$ cat src/rtl/fp32_pkg.sv
// Shared FP32 definitions for the matrix datapath arithmetic blocks.
// Holds the format constants, the field view of an FP32 word, the
// divider state type and small unpack helpers used by fp32_div.
package fp32_pkg;

    localparam int FP32_EXP_BIAS = 127;
    localparam int FP32_EXP_W    = 8;
    localparam int FP32_FRAC_W   = 23;
    localparam int FP32_MANT_W   = 24;
    localparam int DIV_Q_W       = 26;

    typedef struct packed {
        logic                   sign;
        logic [FP32_EXP_W-1:0]  exp;
        logic [FP32_FRAC_W-1:0] frac;
    } fp32_t;

    typedef enum logic [1:0] {
        IDLE,
        CALC,
        DONE
    } div_state_e;

    // Mantissa with the hidden bit; denormals carry a hidden bit of 0.
    function automatic logic [FP32_MANT_W-1:0] unpackMant(input fp32_t x);
        return {(x.exp != '0), x.frac};
    endfunction

    // Denormals behave as exponent 1; result is widened to 10 bits.
    function automatic logic [9:0] unpackExp(input fp32_t x);
        return (x.exp == '0) ? 10'd1 : {2'b00, x.exp};
    endfunction

    // Zero means both exponent and fraction are clear, sign ignored.
    function automatic logic isZero(input fp32_t x);
        return (x.exp == '0) && (x.frac == '0);
    endfunction

endpackage

$ cat src/rtl/fp32_div_if.sv
// Operand/result handshake bundle for fp32_div.
// The master side supplies operands and consumes results; the slave
// side is the divider itself.
interface fp32_div_if;

    logic        in_valid;
    logic        in_ready;
    logic [31:0] a;
    logic [31:0] b;
    logic        out_valid;
    logic        out_ready;
    logic [31:0] y;
    logic        overflow;

    modport master (
        output in_valid,
        output a,
        output b,
        output out_ready,
        input  in_ready,
        input  out_valid,
        input  y,
        input  overflow
    );

    modport slave (
        input  in_valid,
        input  a,
        input  b,
        input  out_ready,
        output in_ready,
        output out_valid,
        output y,
        output overflow
    );

endinterface

$ cat src/rtl/fp32_lzc24.sv
// Combinational 24-bit leading-zero counter.
// An all-zero input reports 24, so a left shift by the count clears it.
module fp32_lzc24 (
    input  logic [23:0] value_i,
    output logic [4:0]  count_o
);

    // Scan upward so the highest set bit writes the count last and wins.
    always_comb begin
        count_o = 5'd24;
        for (int i = 0; i < 24; i++) begin
            if (value_i[i]) begin
                count_o = 5'(23 - i);
            end
        end
    end

endmodule

$ cat src/rtl/fp32_div.sv
// Iterative truncating FP32 divider, one quotient bit per cycle.
// Operands are unpacked and pre-normalized when accepted, a restoring
// divide runs for DIV_Q_W cycles, and the result is normalized,
// truncated and range-checked on the final step before being held
// in DONE until the consumer takes it.
module fp32_div
    import fp32_pkg::*;
(
    input  logic       clk,
    input  logic       rst_n,
    fp32_div_if.slave  bus
);

    div_state_e state_q, state_d;

    logic [4:0]             cnt_q;
    logic [FP32_MANT_W:0]   rem_q;
    logic [FP32_MANT_W-1:0] mb_q;
    logic [DIV_Q_W-1:0]     quo_q;
    logic signed [9:0]      exp_q;
    logic                   sign_q;
    logic                   aZero_q;
    logic                   bZero_q;
    logic [31:0]            y_q;
    logic                   ovf_q;

    fp32_t opA;
    fp32_t opB;
    logic [FP32_MANT_W-1:0] maRaw;
    logic [FP32_MANT_W-1:0] mbRaw;
    logic [FP32_MANT_W-1:0] maNorm;
    logic [FP32_MANT_W-1:0] mbNorm;
    logic [4:0]             zA;
    logic [4:0]             zB;
    logic signed [9:0]      eaEff;
    logic signed [9:0]      ebEff;
    logic signed [9:0]      expCalc;

    logic                   accept;
    logic                   lastStep;
    logic                   remGe;
    logic [FP32_MANT_W:0]   remAfter;
    logic [FP32_MANT_W:0]   remNext;
    logic [DIV_Q_W-1:0]     quoNext;
    logic [FP32_FRAC_W-1:0] fracFin;
    logic signed [9:0]      expFin;
    logic [31:0]            resY;
    logic                   resOvf;

    assign opA      = bus.a;
    assign opB      = bus.b;
    assign maRaw    = unpackMant(opA);
    assign mbRaw    = unpackMant(opB);
    assign accept   = (state_q == IDLE) && bus.in_valid;
    assign lastStep = (cnt_q == 5'(DIV_Q_W - 1));

    fp32_lzc24 u_lzcA (
        .value_i (maRaw),
        .count_o (zA)
    );

    fp32_lzc24 u_lzcB (
        .value_i (mbRaw),
        .count_o (zB)
    );

    // Pre-normalize both mantissas to have bit 23 set and form the biased
    // quotient exponent; zero operands shift to zero and are overridden later.
    always_comb begin
        maNorm  = maRaw << zA;
        mbNorm  = mbRaw << zB;
        eaEff   = signed'(unpackExp(opA) - {5'b0, zA});
        ebEff   = signed'(unpackExp(opB) - {5'b0, zB});
        expCalc = eaEff - ebEff + 10'sd127;
    end

    // One restoring step: subtract when the divisor fits, record the bit,
    // then shift the partial remainder up for the next step.
    always_comb begin
        remGe    = (rem_q >= {1'b0, mb_q});
        remAfter = remGe ? (rem_q - {1'b0, mb_q}) : rem_q;
        remNext  = remAfter << 1;
        quoNext  = {quo_q[DIV_Q_W-2:0], remGe};
    end

    // Normalize the full quotient (it lies in [2^24, 2^26)), truncate, and
    // pick the packed result by zero-operand and exponent-range priority.
    always_comb begin
        if (quoNext[DIV_Q_W-1]) begin
            fracFin = quoNext[DIV_Q_W-2:2];
            expFin  = exp_q;
        end else begin
            fracFin = quoNext[DIV_Q_W-3:1];
            expFin  = exp_q - 10'sd1;
        end
        if (bZero_q) begin
            resY   = {sign_q, 8'hFF, 23'h0};
            resOvf = 1'b1;
        end else if (aZero_q) begin
            resY   = {sign_q, 31'h0};
            resOvf = 1'b0;
        end else if (expFin >= 10'sd255) begin
            resY   = {sign_q, 8'hFF, 23'h0};
            resOvf = 1'b1;
        end else if (expFin <= 10'sd0) begin
            resY   = {sign_q, 31'h0};
            resOvf = 1'b1;
        end else begin
            resY   = {sign_q, expFin[7:0], fracFin};
            resOvf = 1'b0;
        end
    end

    // State register; reset abandons any operation in flight.
    always_ff @(posedge clk or negedge rst_n) begin
        if (!rst_n) begin
            state_q <= IDLE;
        end else begin
            state_q <= state_d;
        end
    end

    // Next-state logic: accept in IDLE, count steps in CALC, wait in DONE.
    always_comb begin
        state_d = state_q;
        case (state_q)
            IDLE:    if (bus.in_valid)  state_d = CALC;
            CALC:    if (lastStep)      state_d = DONE;
            DONE:    if (bus.out_ready) state_d = IDLE;
            default: state_d = IDLE;
        endcase
    end

    // Handshake outputs decoded from the current state; result comes from registers.
    always_comb begin
        bus.in_ready  = (state_q == IDLE);
        bus.out_valid = (state_q == DONE);
        bus.y         = y_q;
        bus.overflow  = ovf_q;
    end

    // Datapath registers: load operands on accept, iterate in CALC and
    // capture the packed result on the final step.
    always_ff @(posedge clk or negedge rst_n) begin
        if (!rst_n) begin
            cnt_q   <= '0;
            rem_q   <= '0;
            mb_q    <= '0;
            quo_q   <= '0;
            exp_q   <= '0;
            sign_q  <= 1'b0;
            aZero_q <= 1'b0;
            bZero_q <= 1'b0;
            y_q     <= '0;
            ovf_q   <= 1'b0;
        end else if (accept) begin
            cnt_q   <= '0;
            rem_q   <= {1'b0, maNorm};
            mb_q    <= mbNorm;
            quo_q   <= '0;
            exp_q   <= expCalc;
            sign_q  <= opA.sign ^ opB.sign;
            aZero_q <= isZero(opA);
            bZero_q <= isZero(opB);
        end else if (state_q == CALC) begin
            rem_q <= remNext;
            quo_q <= quoNext;
            if (lastStep) begin
                cnt_q <= '0;
                y_q   <= resY;
                ovf_q <= resOvf;
            end else begin
                cnt_q <= cnt_q + 5'd1;
            end
        end
    end

endmodule

$ cat src/flat_wrapper.sv
// flat-port wrapper written by rule: the top's interface ports become plain ports
module fp32_div_flat import fp32_pkg::*;
  (clk, rst_n, bus_in_valid, bus_a, bus_b, bus_out_ready, bus_in_ready, bus_out_valid, bus_y, bus_overflow);
  fp32_div_if bus_i ();
  input  logic clk;
  input  logic rst_n;
  input wire logic [$bits(bus_i.in_valid)-1:0] bus_in_valid;
  input wire logic [$bits(bus_i.a)-1:0] bus_a;
  input wire logic [$bits(bus_i.b)-1:0] bus_b;
  input wire logic [$bits(bus_i.out_ready)-1:0] bus_out_ready;
  output wire logic [$bits(bus_i.in_ready)-1:0] bus_in_ready;
  output wire logic [$bits(bus_i.out_valid)-1:0] bus_out_valid;
  output wire logic [$bits(bus_i.y)-1:0] bus_y;
  output wire logic [$bits(bus_i.overflow)-1:0] bus_overflow;
  assign bus_i.in_valid = bus_in_valid;
  assign bus_i.a = bus_a;
  assign bus_i.b = bus_b;
  assign bus_i.out_ready = bus_out_ready;
  assign bus_in_ready = bus_i.in_ready;
  assign bus_out_valid = bus_i.out_valid;
  assign bus_y = bus_i.y;
  assign bus_overflow = bus_i.overflow;
  fp32_div u_core (.clk(clk), .rst_n(rst_n), .bus(bus_i));
endmodule
$ cat config.mk
export PLATFORM = ihp-sg13g2
export DESIGN_NAME = fp32_div_flat
export DESIGN_NICKNAME = d
export VERILOG_FILES = /design/src/rtl/fp32_pkg.sv /design/src/rtl/fp32_div_if.sv /design/src/rtl/fp32_lzc24.sv /design/src/rtl/fp32_div.sv /design/src/flat_wrapper.sv
export SDC_FILE = /design/constraint.sdc
export NUM_CORES = 1
export LEC_CHECK = 0
export BUFFER_PORTS_ARGS = -buffer_cell sg13g2_buf_2
export CAP_MARGIN = 20
export CORE_UTILIZATION = 52
export CTS_BUF_LIST = sg13g2_buf_8
export CTS_CLUSTER_DIAMETER = 50
export DETAILED_ROUTE_END_ITERATION = 12
export PLACE_DENSITY = 0.68
export SLEW_MARGIN = 10
export SYNTH_ARGS = -nofsm -noshare
export SYNTH_HDL_FRONTEND = slang
export SYNTH_SLANG_ARGS = --single-unit
$ cat constraint.sdc
create_clock -name clk -period 5.62 [get_ports clk]
set_input_delay 0.562 -clock clk [delete_from_list [all_inputs] [get_ports clk]]
set_output_delay 0.562 -clock clk [all_outputs]
set_load 0.01 [all_outputs]
# After elaboration in Yosys (flattened, before gate mapping)
# Cells that the tools add are included.
[op_classes]
shifts = 2
div = 0
n_addsub = 7
multipliers = 0
bitwise = 2
magnitude_cmp = 3
n_eq_ne = 6
n_reduce_logical = 13
muxes = 72
[op_table]
columns = ["operator", "count"]
rows = [
  ["two-way mux 5 bit", 49],
  ["two-way mux 31 bit", 4],
  ["two-way mux 25 bit", 4],
  ["left shift 24 x 5 -> 24 bit", 2],
  ["zero test 23 bit", 2],
  [">= comparator 25 x 24 -> 1 bit", 1],
  ["two-way mux 24 bit", 1],
  ["subtractor 24 bit", 1],
  ["two-way mux 23 bit", 1],
  ["subtractor 10 x 5 -> 10 bit", 2],
  ["zero test 8 bit", 2],
  ["two-way mux 8 bit", 2],
  ["nonzero test 8 bit", 2],
  ["adder 10 x 8 -> 10 bit (second input constant)", 1],
  [">= comparator 10 x 9 -> 1 bit (second input constant)", 1],
  ["less-or-equal comparator 10 x 1 -> 1 bit (second input constant)", 1],
  ["two-way mux 10 bit", 1],
  ["subtractor 10 bit", 1],
  ["subtractor 10 x 2 -> 10 bit (second input constant)", 1],
  ["two-way mux 4 bit", 2],
  ["two-way mux 2 bit", 3],
  ["one-hot mux 2 bit (3 select lines)", 1],
  ["AND reduction 3 bit", 2],
  ["adder 5 x 1 -> 5 bit (second input constant)", 1],
  ["11 further kinds", 17],
]
[totals]
regBits = 127
inputBits = 68
mem_count = 0
rom_bits = 0
ramBits = 0
output_inout_bits = 35
latch_bits = 0

# Logic depth before layout (Yosys ltp)
# Gate-level depths: netlist (run 1).
[depth]
ltp_word = 27
depth_mapped = 16
depth_no_buf = 12

# Hierarchy
# A second synthesis (run 1) with hierarchy kept.
[unflattened]
hier_cells = 1422
area_unflattened_um2 = 19609.4
[by_module_without_submodules]
columns = ["mod", "instances", "seq_area_each_um2", "cells_per_inst", "area_per_inst_um2"]
rows = [
  ["fp32_div", 1, 6221.6, 1322, 18676.8],
  ["fp32_lzc24", 2, 0.0, 50, 466.3],
]

# Least setup slack after synthesis (run 1)
# OpenSTA, ideal clock, no wires.
[synth_path]
path_type = "in2reg"
startpoint = "input port bus_a[26]"
endpoint = "register u_core.exp_q[6]"
setup_time_ns = 0.118
path_slack_ns = 2.997
required_time_ns = 5.502
stages = 14
arrival_ns = 2.505
path_buffers = 2
cell_sequence = "nor4_2 > nand4_1 > buf_2 > a21oi_2 > buf_8 > xnor2_1 > xor2_1 > a221oi_1 > a221oi_1 > a22oi_1 > nor3_2 > mux2_1 > or3_1 > nand3_1"
[synth_between]
elab_chain_len = 5
word_cells_on_any_way = 7
[synth_rtl]
columns = ["element", "line", "rtl"]
rows = [
  ["start, declared", "flat_wrapper.sv:8", "input wire logic [$bits(bus_i.a)-1:0] bus_a;"],
  ["zero test 8 bit or nonzero test 8 bit (tied branches)", "fp32_pkg.sv:31, fp32_pkg.sv:26", ""],
  ["two-way mux 8 bit or two-way mux 5 bit (tied branches)", "fp32_pkg.sv:31, fp32_lzc24.sv:12", ""],
  ["subtractor 10 x 5 -> 10 bit *", "fp32_div.sv:72", "eaEff = signed'(unpackExp(opA) - {5'b0, zA});"],
  ["subtractor 10 bit *", "fp32_div.sv:74", "expCalc = eaEff - ebEff + 10'sd127;"],
  ["adder 10 x 8 -> 10 bit *", "fp32_div.sv:74", ""],
  ["end signal, assigned", "fp32_div.sv:161", "exp_q <= expCalc;"],
  ["end, declared", "fp32_div.sv:20", "logic signed [9:0] exp_q;"],
]
# Every way passes the cells marked *; elsewhere a longest branch is shown, timed or not.
# A chain may end at the register's enable or synchronous reset.

# Worst setup path after layout (run 1)
[layout_path]
startpoint = "input port bus_a[29]"
endpoint = "register u_core.exp_q[7]"
# Same word-level chain as after synthesis.

==> reports/summary.log, run 1 <==
INFO  outcome        outcome=complete, but fails checks
INFO  outcome        violations=fanout limit
INFO  cells_and_area area.growth.synth_to_final=10.5%
INFO  synth          synthesis.nets=1477
INFO  global_route   pin_count_of_the_biggest_net_entering_global_routing=17
INFO  synth          ys_seq_area_share=33.0%
INFO  synth          netlist_instances=1409
INFO  global_route   grt_antenna_before_repair=0
INFO  placement      dpl_worst_slack=2.29ns
INFO  synth          synth_top_cells_by_area=dfrbpq_1, mux2_1, o21ai_1
INFO  drt            drt-vias-per-instance=6.52
INFO  global_route   groute.usage.overall=10.4%
INFO  synth          synth_top_flop_cell=dfrbpq_1
INFO  cells_and_area finalNetCount=1620
INFO  cells_and_area utilization=58.1%
INFO  drt            dr_total_vias=10.1k
INFO  floorplanning  placeableCoreArea=35900squm
INFO  floorplanning  chipWidth=226um
INFO  synth          synth_warnings=1
INFO  drt            metal3RoutedLength=18.3mm
INFO  critical_path  type_of_element_launching_the_critical_path=primary input
INFO  drt            first_pass_iters=5
INFO  drt            drt-initial-drc-count=601
INFO  drt            drt-metal2-wl=20.5mm
INFO  floorplanning  die_height=226um
INFO  synth          synth_seq_cells=127
INFO  critical_path  critical_path_max_stage_delay=0.34ns
INFO  synth          cell_with_the_most_instances_after_synthesis=o21ai_1
INFO  critical_path  criticalPathCategory=in2reg
INFO  sta            max_fclk=331MHz
INFO  cts            postCtsHoldBufs=0
INFO  critical_path  setup.worst_path.end_class=flop
INFO  drt            antenna_violating_nets_post_route=0
INFO  floorplanning  tap_cells=0
INFO  drt            remaining_drc_errors=0
INFO  sta            worst_clock_skew=0.00808ns
INFO  cts            cts_root_buf=buf_8
INFO  drt            wire_length_after_detailed_routing=39.9mm
INFO  placement      hpwl=31.6mm
INFO  synth          synthDistinctLibCells=35
INFO  critical_path  cp_data_required_time=5.80ns
INFO  global_route   grt_overflow_total=0
INFO  sta            worst_rel_slew_slack=83.3%
INFO  flow_run       max_cap_viol_count=0
INFO  cts            insertion_delay_to_the_later_sink_of_the_worst_skew_pair=0.30ns
INFO  synth          synth_area_leader_cell=dfrbpq_1
INFO  sta            final_critical_path_setup_slack=2.60ns
INFO  cts            tritoncts=built
INFO  sta            finalWorstPathRequiredPeriod=3.02ns
INFO  sta            timing_worst_slew_pin_value=0.419ns
INFO  power          power.ir.vdd_worst=3.72mV
INFO  sta            min_period_over_period=53.7%
INFO  cts            cts_htree_levels=5
INFO  synth          synth_largest_type_area_fraction=33.0%
INFO  placement      gp_congestion=0.549
INFO  floorplanning  design.die.area=50900squm
INFO  critical_path  critical-path-slowest-cell=nand4_1
INFO  placement      place.port_buffers=102
INFO  floorplanning  placement_rows=50
INFO  drt            detail_route.wl_per_cell=25.7um
INFO  global_route   grt_pass1_vias=10.3k
INFO  sta            timing.final.setup_violations=0
INFO  floorplanning  io_pins=103
INFO  power          post-layout-total-power=4.75mW
INFO  sta            rsz0062_at_grt=false
INFO  cts            worst_setup_hold_path_clk_slew=0.02ns
INFO  cts            postCtsSetupRepairBufs=0
INFO  floorplanning  floorplan.initialDensity=52.5%
INFO  sta            fanout_violations=1
INFO  cts            cts_resized=0
INFO  synth          syn_avg_cell_area=13.4squm
INFO  cts            cts_made_buffers=49
INFO  drt            metal4_length=1.09mm
INFO  sta            setup_total_negative_slack=0ns
INFO  cells_and_area final_layout_size_suffix_gt1_share=10.4%
INFO  critical_path  worst_ep_arrival_time=3.20ns
INFO  min_path       hold_class=reg2reg
INFO  synth          synthTopCellsByCount=o21ai_1, nand2_1, dfrbpq_1
INFO  synth          cell_area_after_technology_mapping=18900squm
INFO  cells_and_area num_antenna_cells=0
INFO  critical_path  path_cells=buf_2 > nor4_2 > nand4_1 > a21oi_2 > xnor2_1 > xor2_1 > a221oi_1 > a221oi_1 > a22oi_1 > o21ai_1 > nand3_1 > a21o_1 > nand3_1
INFO  power          power.density_cell_area=228nW/um^2
INFO  cts            cts_max_path_buffers=3
INFO  cts            tritoncts_num_sinks=127
INFO  global_route   grt_first_pass_wirelength=64.0mm
INFO  power          static-leakage-power=1040nW
INFO  sta            finalMaxSlewViolations=0
INFO  sta            finalHoldViolCount=0
INFO  critical_path  largest_fanout_on_the_critical_path=8
## path summary, 6_finish.rpt
path	start	slack, ns	cells after the start	end
worst max register to register	u_core.rem_q[0]$_DFFE_PN0P_	3.06	12	u_core.rem_q[5]$_DFFE_PN0P_
max in group asynchronous	rst_n	4.21	5	u_core.rem_q[10]$_DFFE_PN0P_
worst min register to register	u_core.bus.y[27]$_DFFE_PN0P_	0.29	2	u_core.bus.y[27]$_DFFE_PN0P_
worst max-delay path	bus_a[29]	2.60	13	u_core.exp_q[7]$_DFFE_PN0P_
worst min-delay path	u_core.bus.y[27]$_DFFE_PN0P_	0.29	2	u_core.bus.y[27]$_DFFE_PN0P_
min in group asynchronous	rst_n	0.51	1	u_core.bus.y[4]$_DFFE_PN0P_
## critical path, delay by kind of cell
family	cells	cell delay [ns]
buf+inv	1	0.08
compound gates	6	1.27
simple gates	4	0.84
xor+xnor	2	0.45
## registers in the layout, summed over array words and instances (netlist names)
name                 cells
u_core.aZero_q           1
u_core.bZero_q           1
u_core.bus.overflow      1
u_core.bus.y            32
u_core.cnt_q             5
u_core.exp_q            10
u_core.mb_q             24
u_core.quo_q            25
u_core.rem_q            25
u_core.sign_q            1
u_core.state_q           2
## cell families after synthesis
family	after synthesis	share of synthesized area, %
multiplexers	104	10.2
buffers and inverters	238	8.13
AO/OA/AOI/OAI	358	19.3
AND/OR/NAND/NOR	518	24.5
XOR/XNOR	64	4.92
flip-flops	127	33.0
## placed cells by master (no fill, tap or decap)
cell type	synthesis	layout
a21o_1	25	25
a21oi_1	86	86
a21oi_2	1	1
a221oi_1	38	38
a22oi_1	51	51
and2_1	23	23
and3_1	7	7
and3_2	2	2
and4_1	7	7
buf_1	114	109
buf_2	4	102
buf_8	1	49
dfrbpq_1	127	127
inv_1	119	120
mux2_1	102	102
mux4_1	2	2
nand2_1	129	129
nand2_2	1	1
nand2b_1	24	24
nand3_1	59	59
nand3b_1	14	14
nand4_1	13	13
nor2_1	97	97
nor2b_1	35	35
nor2b_2	1	1
nor3_1	49	49
nor3_2	1	1
nor4_1	17	17
nor4_2	4	4
o21ai_1	157	157
or2_1	16	16
or3_1	8	8
or4_1	11	11
xnor2_1	50	50
xor2_1	14	14
## metrics by stage
stage | hold WS [ns] | instances | instance area (sq um)
global route | 0.308 | 1551 | 20900
global placement | 0.281 | 1501 | 19700
detailed placement | 0.284 | 1501 | 19700
CTS | 0.292 | 1551 | 20900
floorplan | 0.262 | 1409 | 18900
finish | 0.290 | 1551 | 20900
## routing by layer
layer,global-route usage [%],part of all wire (%)
Metal3,17.0,46
Metal2,25.2,51
Metal5,0,0
Metal4,0.293,2.7
## final cells by class
type / instances / area (sq um)
inverter: 119 / 648
clock inverter: 1 / 5.44
multi-input combinational: 1044 / 11100
clock buffer: 49 / 1160
timing repair buffer: 211 / 1720
sequential: 127 / 6220
fill: 2031 / 15100
## report_power, final
| group | internal, mW | switching, mW | total, mW |
|---|---|---|---|
| Sequential | 1.79 | 0.246 | 2.04 |
| Combinational | 0.757 | 1.02 | 1.77 |
| Clock | 0.637 | 0.303 | 0.940 |
Power figures use the tool's default switching activity.
==> inputs of run 2 (changes only) <==
- clock period: 5.62 -> 2.9 ns (I/O delays scaled with it)
==> run 2 against run 1 <==
Net effect:
- the run still ends with fanout limit unresolved
- non-clock buffer count increased by 16
- clock skew fell by 0.00059 ns
- worst setup slack worse by 2.2 ns
- register-to-register slack worse by 2.7 ns
- clock-buffer cell count stayed put
- critical path depth stayed put
- core utilization is 0.40 points higher
- sequential share of layout area decreased by 0.21 points
- critical endpoint is now u_core.rem_q[10]$_DFFE_PN0P_
==> reports/summary.log, run 2 (same netlist as run 1, synthesis figures left out) <==
INFO  outcome        outcome=complete, but fails checks
INFO  outcome        violations=fanout limit
INFO  cts            postCtsHoldBufs=0 [unchanged]
INFO  cells_and_area utilization=58.5% [+0.40 points]
INFO  power          static-leakage-power=1030nW [-1.0%]
INFO  global_route   groute.usage.overall=10.6% [+0.22 points]
INFO  cells_and_area area.growth.synth_to_final=11.3%
INFO  sta            worst_rel_slew_slack=74.1% [-9.2 points]
INFO  critical_path  critical-path-slowest-cell=a21oi_1
INFO  min_path       hold_class=in2async
INFO  critical_path  cp.buffers_inverters=1 [unchanged]
INFO  cells_and_area final_layout_size_suffix_gt1_share=10.8% [+0.40 points]
INFO  critical_path  largest_fanout_on_the_critical_path=8 [unchanged]
INFO  critical_path  cp_data_required_time=3.06ns [-2.74 ns]
INFO  flow_run       max_cap_viol_count=0 [unchanged]
INFO  cells_and_area mostFrequentLayoutCell=o21ai_1
INFO  critical_path  path_cells=nand2b_1 > o21ai_1 > a21o_1 > a22oi_1 > a21o_1 > a21oi_1 > or4_1 > nand3_1 > a21oi_1 > buf_1 > nor3_1 > xnor2_1 > a221oi_1
INFO  cells_and_area finish.cell_count_without_fillers=1567 [+1.0%]
INFO  power          power.density_cell_area=440nW/um^2 [+93%]
INFO  critical_path  criticalPathCategory=reg2reg
INFO  sta            max_fclk=399MHz
INFO  critical_path  setup.worst_path.end_class=flop
INFO  sta            setup_total_negative_slack=0ns [unchanged]
INFO  cells_and_area sequential_cell_area=6220squm [unchanged]
INFO  drt            first_pass_iters=5 [unchanged]
INFO  placement      gp_congestion=0.555 [+1.1%]
INFO  cts            tritoncts=built
INFO  critical_path  worst_ep_arrival_time=2.66ns [-0.54 ns]
INFO  drt            remaining_drc_errors=0 [unchanged]
INFO  drt            antenna_violating_nets_post_route=0 [unchanged]
INFO  placement      post-place-cells=1517 [+1.1%]
INFO  sta            fanout_violations=1 [unchanged]
INFO  floorplanning  placement_rows=50 [unchanged]
INFO  placement      place.port_buffers=102 [unchanged]
INFO  critical_path  cp_num_cells=13 [unchanged]
INFO  sta            finalHoldViolCount=0 [unchanged]
INFO  cells_and_area fillerInstances=2049 [+0.89%]
INFO  drt            detail_route.wl_per_cell=26.3um [+2.2%]
INFO  global_route   grt_pass1_vias=10.4k [+1.3%]
INFO  cells_and_area layout_common_cells=o21ai_1, nand2_1, dfrbpq_1
INFO  floorplanning  die_height=226um [unchanged]
INFO  cells_and_area finalNetCount=1636 [+0.99%]
INFO  sta            finalWorstPathRequiredPeriod=2.51ns
INFO  sta            timing_worst_slew_pin_value=0.649ns [+0.230 ns]
INFO  global_route   pin_count_of_the_biggest_net_entering_global_routing=17 [unchanged]
INFO  sta            rsz0062_at_grt=false
INFO  critical_path  critPathLaunch=u_core.mb_q[4]$_DFFE_PN0P_
INFO  critical_path  ff_to_ff_end=u_core.rem_q[10]$_DFFE_PN0P_
INFO  cts            insertion_delay_to_the_later_sink_of_the_worst_skew_pair=0.30ns [about the same]
INFO  cts            worst_setup_hold_path_clk_slew=0.02ns [about the same]
INFO  global_route   grt_first_pass_wirelength=65.1mm [+1.7%]
INFO  sta            finalMaxSlewViolations=0 [unchanged]
INFO  floorplanning  io_pins=103 [unchanged]
INFO  power          power.ir.vdd_worst=9.67mV [+160%]
INFO  drt            drt-initial-drc-count=489 [-19%]
INFO  critical_path  type_of_element_launching_the_critical_path=flop
INFO  drt            drt-vias-per-instance=6.68 [+2.4%]
INFO  floorplanning  tap_cells=0 [unchanged]
INFO  drt            wire_length_after_detailed_routing=41.2mm [+3.2%]
INFO  sta            min_period_over_period=86.5%
INFO  critical_path  worstRegToRegCells=13 [+1]
INFO  critical_path  critical_path.top_delay_family=compound AO/OA/AOI/OAI gates
INFO  floorplanning  floorplan.initialDensity=52.5% [unchanged]
INFO  floorplanning  placeableCoreArea=35900squm [unchanged]
INFO  drt            dr_total_vias=10.5k [+3.5%]
INFO  global_route   grt_overflow_total=0 [unchanged]
INFO  placement      hpwl=32.9mm [+4.2%]
INFO  cts            cts_made_buffers=49 [unchanged]
INFO  floorplanning  design.die.area=50900squm [unchanged]
INFO  cts            cts_root_buf=buf_8
INFO  critical_path  r2r_start=u_core.mb_q[4]$_DFFE_PN0P_
INFO  sta            worst_clock_skew=0.00750ns [-0.000586 ns]
INFO  cts            cts_max_path_buffers=3 [unchanged]
INFO  cts            tritoncts_num_sinks=127 [unchanged]
INFO  cells_and_area largest_register_ff_count=32 [unchanged]
INFO  floorplanning  chipWidth=226um [unchanged]
INFO  cts            postCtsSetupRepairBufs=0 [unchanged]
INFO  critical_path  reg2reg_slack=0.39ns [-2.67 ns]
INFO  sta            timing.final.setup_violations=0 [unchanged]
INFO  critical_path  crit_path_end=u_core.rem_q[10]$_DFFE_PN0P_
INFO  critical_path  critical_path_max_stage_delay=0.30ns [-0.04 ns]
INFO  cells_and_area multi_input_comb_area=11100squm [unchanged]
INFO  global_route   grt_antenna_before_repair=0 [unchanged]
INFO  cts            cts_resized=0 [unchanged]
INFO  cts            cts_htree_levels=5 [unchanged]
INFO  cells_and_area num_antenna_cells=0 [unchanged]
run 2: cell types whose count changed in the layout (fill, tap and decap cells not counted):
cell / previous run / this run
buf_1: 109 / 117
buf_2: 102 / 109
buf_8: 49 / 50
run 2: how the worst min path moves through the flow:
stage | startpoint | end | slack [ns] | depth (start not counted)
after floorplan | u_core.sign_q$_DFFE_PN0P_ | u_core.sign_q$_DFFE_PN0P_ | 0.26 | 2
after global placement | u_core.bus.y[26]$_DFFE_PN0P_ | u_core.bus.y[26]$_DFFE_PN0P_ | 0.28 | 2
after detailed placement | u_core.bus.y[28]$_DFFE_PN0P_ | u_core.bus.y[28]$_DFFE_PN0P_ | 0.28 | 2
after CTS | rst_n | u_core.bus.y[7]$_DFFE_PN0P_ | 0.19 | 1
after global routing | rst_n | u_core.bus.y[7]$_DFFE_PN0P_ | 0.18 | 1
final | rst_n | u_core.bus.y[9]$_DFFE_PN0P_ | 0.20 | 1
run 2: where the power goes:
part	internal, mW	switching (mW)	total [mW]
clock	1.23	0.588	1.82
sequential	3.47	0.481	3.95
combinational	1.48	1.99	3.47
total	6.18	3.06	9.25
run 2: area by class of cell:
type / count / area share, %
sequential: 127 / 29.6
inverter: 119 / 3.08
multi-input combinational: 1044 / 52.9
timing repair buffer: 227 / 8.86
clock buffer: 49 / 5.50
clock inverter: 1 / 0.0259
run 2: routing by layer:
| metal | vias to the layer above | global-route usage, % | share of wire, % | wire length (um) |
|---|---|---|---|---|
| Metal1 | 5312 | - | - | - |
| Metal4 | 2 | 0.129 | 4.3 | 1760 |
| Metal3 | 291 | 17.5 | 46 | 19000 |
| Metal2 | 4866 | 25.7 | 50 | 20400 |
| Metal5 | - | 0 | 0.012 | 5 |
run 2: through the flow:
stage / area, sq um / hold slack [ns] / setup slack, ns / total power, mW
6_report: 21000 / 0.204 / 0.392 / 9.25
5_1_grt: 21000 / 0.177 / 0.193 / 9.82
4_1_cts: 21000 / 0.186 / 0.442 / 9.23
3_5_place_dp: 19800 / 0.282 / 0.203 / 7.39
3_3_place_gp: 19800 / 0.280 / 0.324 / 7.33
2_1_floorplan: 18900 / 0.262 / 0.549 / 6.43
==> inputs of run 3 (changes only) <==
- PLACE_DENSITY: 0.68 -> 0.71
- clock period: 2.9 -> 2.24 ns (I/O delays scaled with it)
==> run 3 against run 2 <==
Net effect:
- worst setup slack got worse by 0.28 ns
- clock-buffer cell count did not move
- clock power rose by 30%
- clock skew rose by 0.00054 ns
- final cell count rose by 9.8%
- via count rose by 5.3%
- global-route usage rose by 0.31 points
- the flow still finishes with violations (fanout limit)
- critical endpoint is now u_core.rem_q[19]$_DFFE_PN0P_
- largest cell class unchanged
- highest routed layer is now Metal4
- cell area rose by 6.4%
- die area did not move
==> reports/summary.log, run 3 (same netlist as run 1, synthesis figures left out) <==
INFO  placement      post-place-cells=1667 [+9.9%]
INFO  drt            drt-initial-drc-count=660 [+35%]
INFO  critical_path  critical_path.top_delay_family=compound AO/OA/AOI/OAI gates
INFO  drt            detail_route.wl_per_cell=24.6um [-6.4%]
INFO  cts            cts_root_buf=buf_8
INFO  placement      hpwl=34.4mm [+4.3%]
INFO  placement      dpl_worst_slack=-0.185ns [-0.389 ns]
INFO  min_path       hold_class=in2reg
INFO  critical_path  setup.worst_path.end_class=flop
INFO  cts            worst_setup_hold_path_clk_slew=0.03ns [about the same]
INFO  sta            rsz0062_at_grt=true
INFO  cts            tritoncts=built
INFO  placement      place.port_buffers=102 [unchanged]
INFO  floorplanning  placeableCoreArea=35900squm [unchanged]
INFO  cells_and_area sequential_cell_area=6220squm [unchanged]
INFO  floorplanning  tap_cells=0 [unchanged]
INFO  power          post-layout-total-power=12.5mW [+35%]
INFO  cts            cts_max_path_buffers=3 [unchanged]
INFO  critical_path  cp.buffers_inverters=2 [+1]
INFO  power          power.ir.vdd_worst=13.5mV [+40%]
INFO  cells_and_area utilization=62.2% [+3.7 points]
INFO  cells_and_area layout_common_cells=buf_1, o21ai_1, nand2_1
INFO  sta            finalMaxSlewViolations=0 [unchanged]
INFO  sta            finalWorstPathRequiredPeriod=2.13ns [-0.382 ns]
INFO  critical_path  worst_ep_arrival_time=2.31ns [-0.35 ns]
INFO  drt            first_pass_iters=5 [unchanged]
INFO  sta            finalHoldViolCount=0 [unchanged]
INFO  critical_path  critical_path_max_stage_delay=0.22ns [-0.08 ns]
INFO  cells_and_area largest_register_ff_count=32 [unchanged]
INFO  floorplanning  die_height=226um [unchanged]
INFO  global_route   grt_antenna_before_repair=0 [unchanged]
INFO  global_route   groute.usage.overall=10.9% [+0.31 points]
INFO  drt            drt-vias-per-instance=6.41 [-4.1%]
INFO  cells_and_area finish.cell_count_without_fillers=1721 [+9.8%]
INFO  sta            worst_clock_skew=0.00804ns [+0.000538 ns]
INFO  sta            fanout_violations=1 [unchanged]
INFO  global_route   grt_first_pass_wirelength=67.1mm [+3.1%]
INFO  global_route   grt_overflow_total=0 [unchanged]
INFO  global_route   pin_count_of_the_biggest_net_entering_global_routing=17 [unchanged]
INFO  cts            insertion_delay_to_the_later_sink_of_the_worst_skew_pair=0.30ns [about the same]
INFO  cts            postCtsHoldBufs=0 [unchanged]
INFO  critical_path  type_of_element_launching_the_critical_path=flop
INFO  placement      gp_congestion=0.542 [-2.3%]
INFO  cells_and_area finalNetCount=1790 [+9.4%]
INFO  critical_path  criticalPathCategory=reg2reg
INFO  critical_path  largest_fanout_on_the_critical_path=3 [-5]
INFO  drt            antenna_violating_nets_post_route=0 [unchanged]
INFO  cts            tritoncts_num_sinks=127 [unchanged]
INFO  drt            wire_length_after_detailed_routing=42.3mm [+2.8%]
INFO  cells_and_area mostFrequentLayoutCell=buf_1
INFO  power          static-leakage-power=971nW [-5.7%]
INFO  cells_and_area fillerInstances=1943 [-5.2%]
INFO  sta            min_period_over_period=94.9% [+8.4 points]
INFO  outcome        violations=fanout limit
INFO  power          power.density_cell_area=557nW/um^2 [+27%]
INFO  cells_and_area final_layout_size_suffix_gt1_share=11.9% [+1.1 points]
INFO  cts            cts_made_buffers=49 [unchanged]
INFO  floorplanning  floorplan.initialDensity=52.5% [unchanged]
INFO  cells_and_area num_antenna_cells=0 [unchanged]
INFO  global_route   global_route.usage.metal4=0.465% [+0.34 points]
INFO  sta            max_fclk=470MHz [+18%]
INFO  critical_path  crit_path_frequent_cell=a21o_1
INFO  cts            cts_htree_levels=5 [unchanged]
INFO  floorplanning  design.die.area=50900squm [unchanged]
INFO  global_route   grt_pass1_vias=10.8k [+3.9%]
INFO  sta            timing_worst_slew_pin_value=0.311ns [-0.339 ns]
INFO  sta            final_critical_path_setup_slack=0.115ns [-0.278 ns]
INFO  global_route   grt.busiest_layer=Metal2
INFO  critical_path  critical-path-slowest-cell=or4_1
INFO  sta            timing.hold.ws=0.116ns [-0.0883 ns]
INFO  critical_path  cp_data_required_time=2.42ns [-0.64 ns]
INFO  critical_path  path_cells=nand2b_1 > a21oi_1 > o21ai_1 > a21o_1 > nand3_1 > a21o_1 > or4_1 > nand3_1 > buf_1 > buf_1 > nand2_1 > a221oi_1 > xor2_1 > a21o_1
INFO  flow_run       max_cap_viol_count=0 [unchanged]
INFO  global_route   use_metal3=16.9% [-0.62 points]
INFO  floorplanning  chipWidth=226um [unchanged]
INFO  drt            dr_total_vias=11.0k [+5.3%]
INFO  sta            worst_rel_slew_slack=87.6% [+14 points]
INFO  drt            remaining_drc_errors=0 [unchanged]
INFO  cells_and_area area.growth.synth_to_final=18.4%
INFO  floorplanning  placement_rows=50 [unchanged]
INFO  sta            timing.final.setup_violations=0 [unchanged]
INFO  cells_and_area multi_input_comb_area=11200squm [+0.38%]
INFO  global_route   grt_util_metal2=27.5% [+1.8 points]
INFO  outcome        outcome=complete, but fails checks
INFO  floorplanning  io_pins=103 [unchanged]
==> run 3: changes by cell type in the layout (fill, tap and decap cells not counted), sizes merged <==
cell	change
buf	+154
==> run 3: report_power, final <==
part / switching, mW / internal [mW] / total (mW)
combinational: 2.76 / 2.23 / 4.99
sequential: 0.609 / 4.49 / 5.10
clock: 0.776 / 1.60 / 2.37
total: 4.14 / 8.32 / 12.5
==> run 3: per-layer routing <==
layer / part of all wire [%] / vias up / wire, um
Metal2: 50 / 5044 / 21300
Metal3: 44 / 363 / 18500
Metal5: 0 / - / 0
Metal4: 6.1 / 0 / 2590
Metal1: - / 5621 / -
==> run 3: area by class of cell <==
| type | instances | share of cell area [%] |
|---|---|---|
| Multi-Input combinational cell | 1044 | 49.9 |
| Sequential cell | 127 | 27.8 |
| Timing Repair Buffer | 381 | 14.1 |
| Clock buffer | 49 | 5.17 |
| Inverter | 119 | 2.90 |
| Clock inverter | 1 | 0.0244 |
==> run 3: final timing paths <==
check	cells after the start	end	slack, ns	startpoint
min reg2reg	2	u_core.bus.y[29]$_DFFE_PN0P_	0.29	u_core.bus.y[29]$_DFFE_PN0P_
max reg2reg	14	u_core.rem_q[19]$_DFFE_PN0P_	0.11	u_core.rem_q[0]$_DFFE_PN0P_
max in group asynchronous	4	u_core.quo_q[23]$_DFFE_PN0P_	1.40	rst_n
max	14	u_core.rem_q[19]$_DFFE_PN0P_	0.11	u_core.rem_q[0]$_DFFE_PN0P_
min in group asynchronous	1	u_core.state_q[0]$_DFFE_PN0P_	0.18	rst_n
min	3	u_core.state_q[1]$_DFFE_PN0P_	0.12	bus_out_ready
==> run 3: stage by stage <==
stage / setup TNS [ns] / instance area [sq um]
2_1_floorplan: -0.0444 / 18900
3_3_place_gp: -0.446 / 21100
3_5_place_dp: -1.69 / 21100
4_1_cts: 0 / 22300
5_1_grt: -0.0598 / 22400
6_report: 0 / 22400
==> run 3: what timing repair did <==
action                     4_1_cts  5_1_grt
setup buffers                    0        4
gates resized for setup          0        7
setup endpoints to repair        0       27
==> run 3: tightest hold or removal path, stage by stage <==
cell,delay (ns)
buf_2,0.05
nand2b_1,0.06
nand2_1,0.04
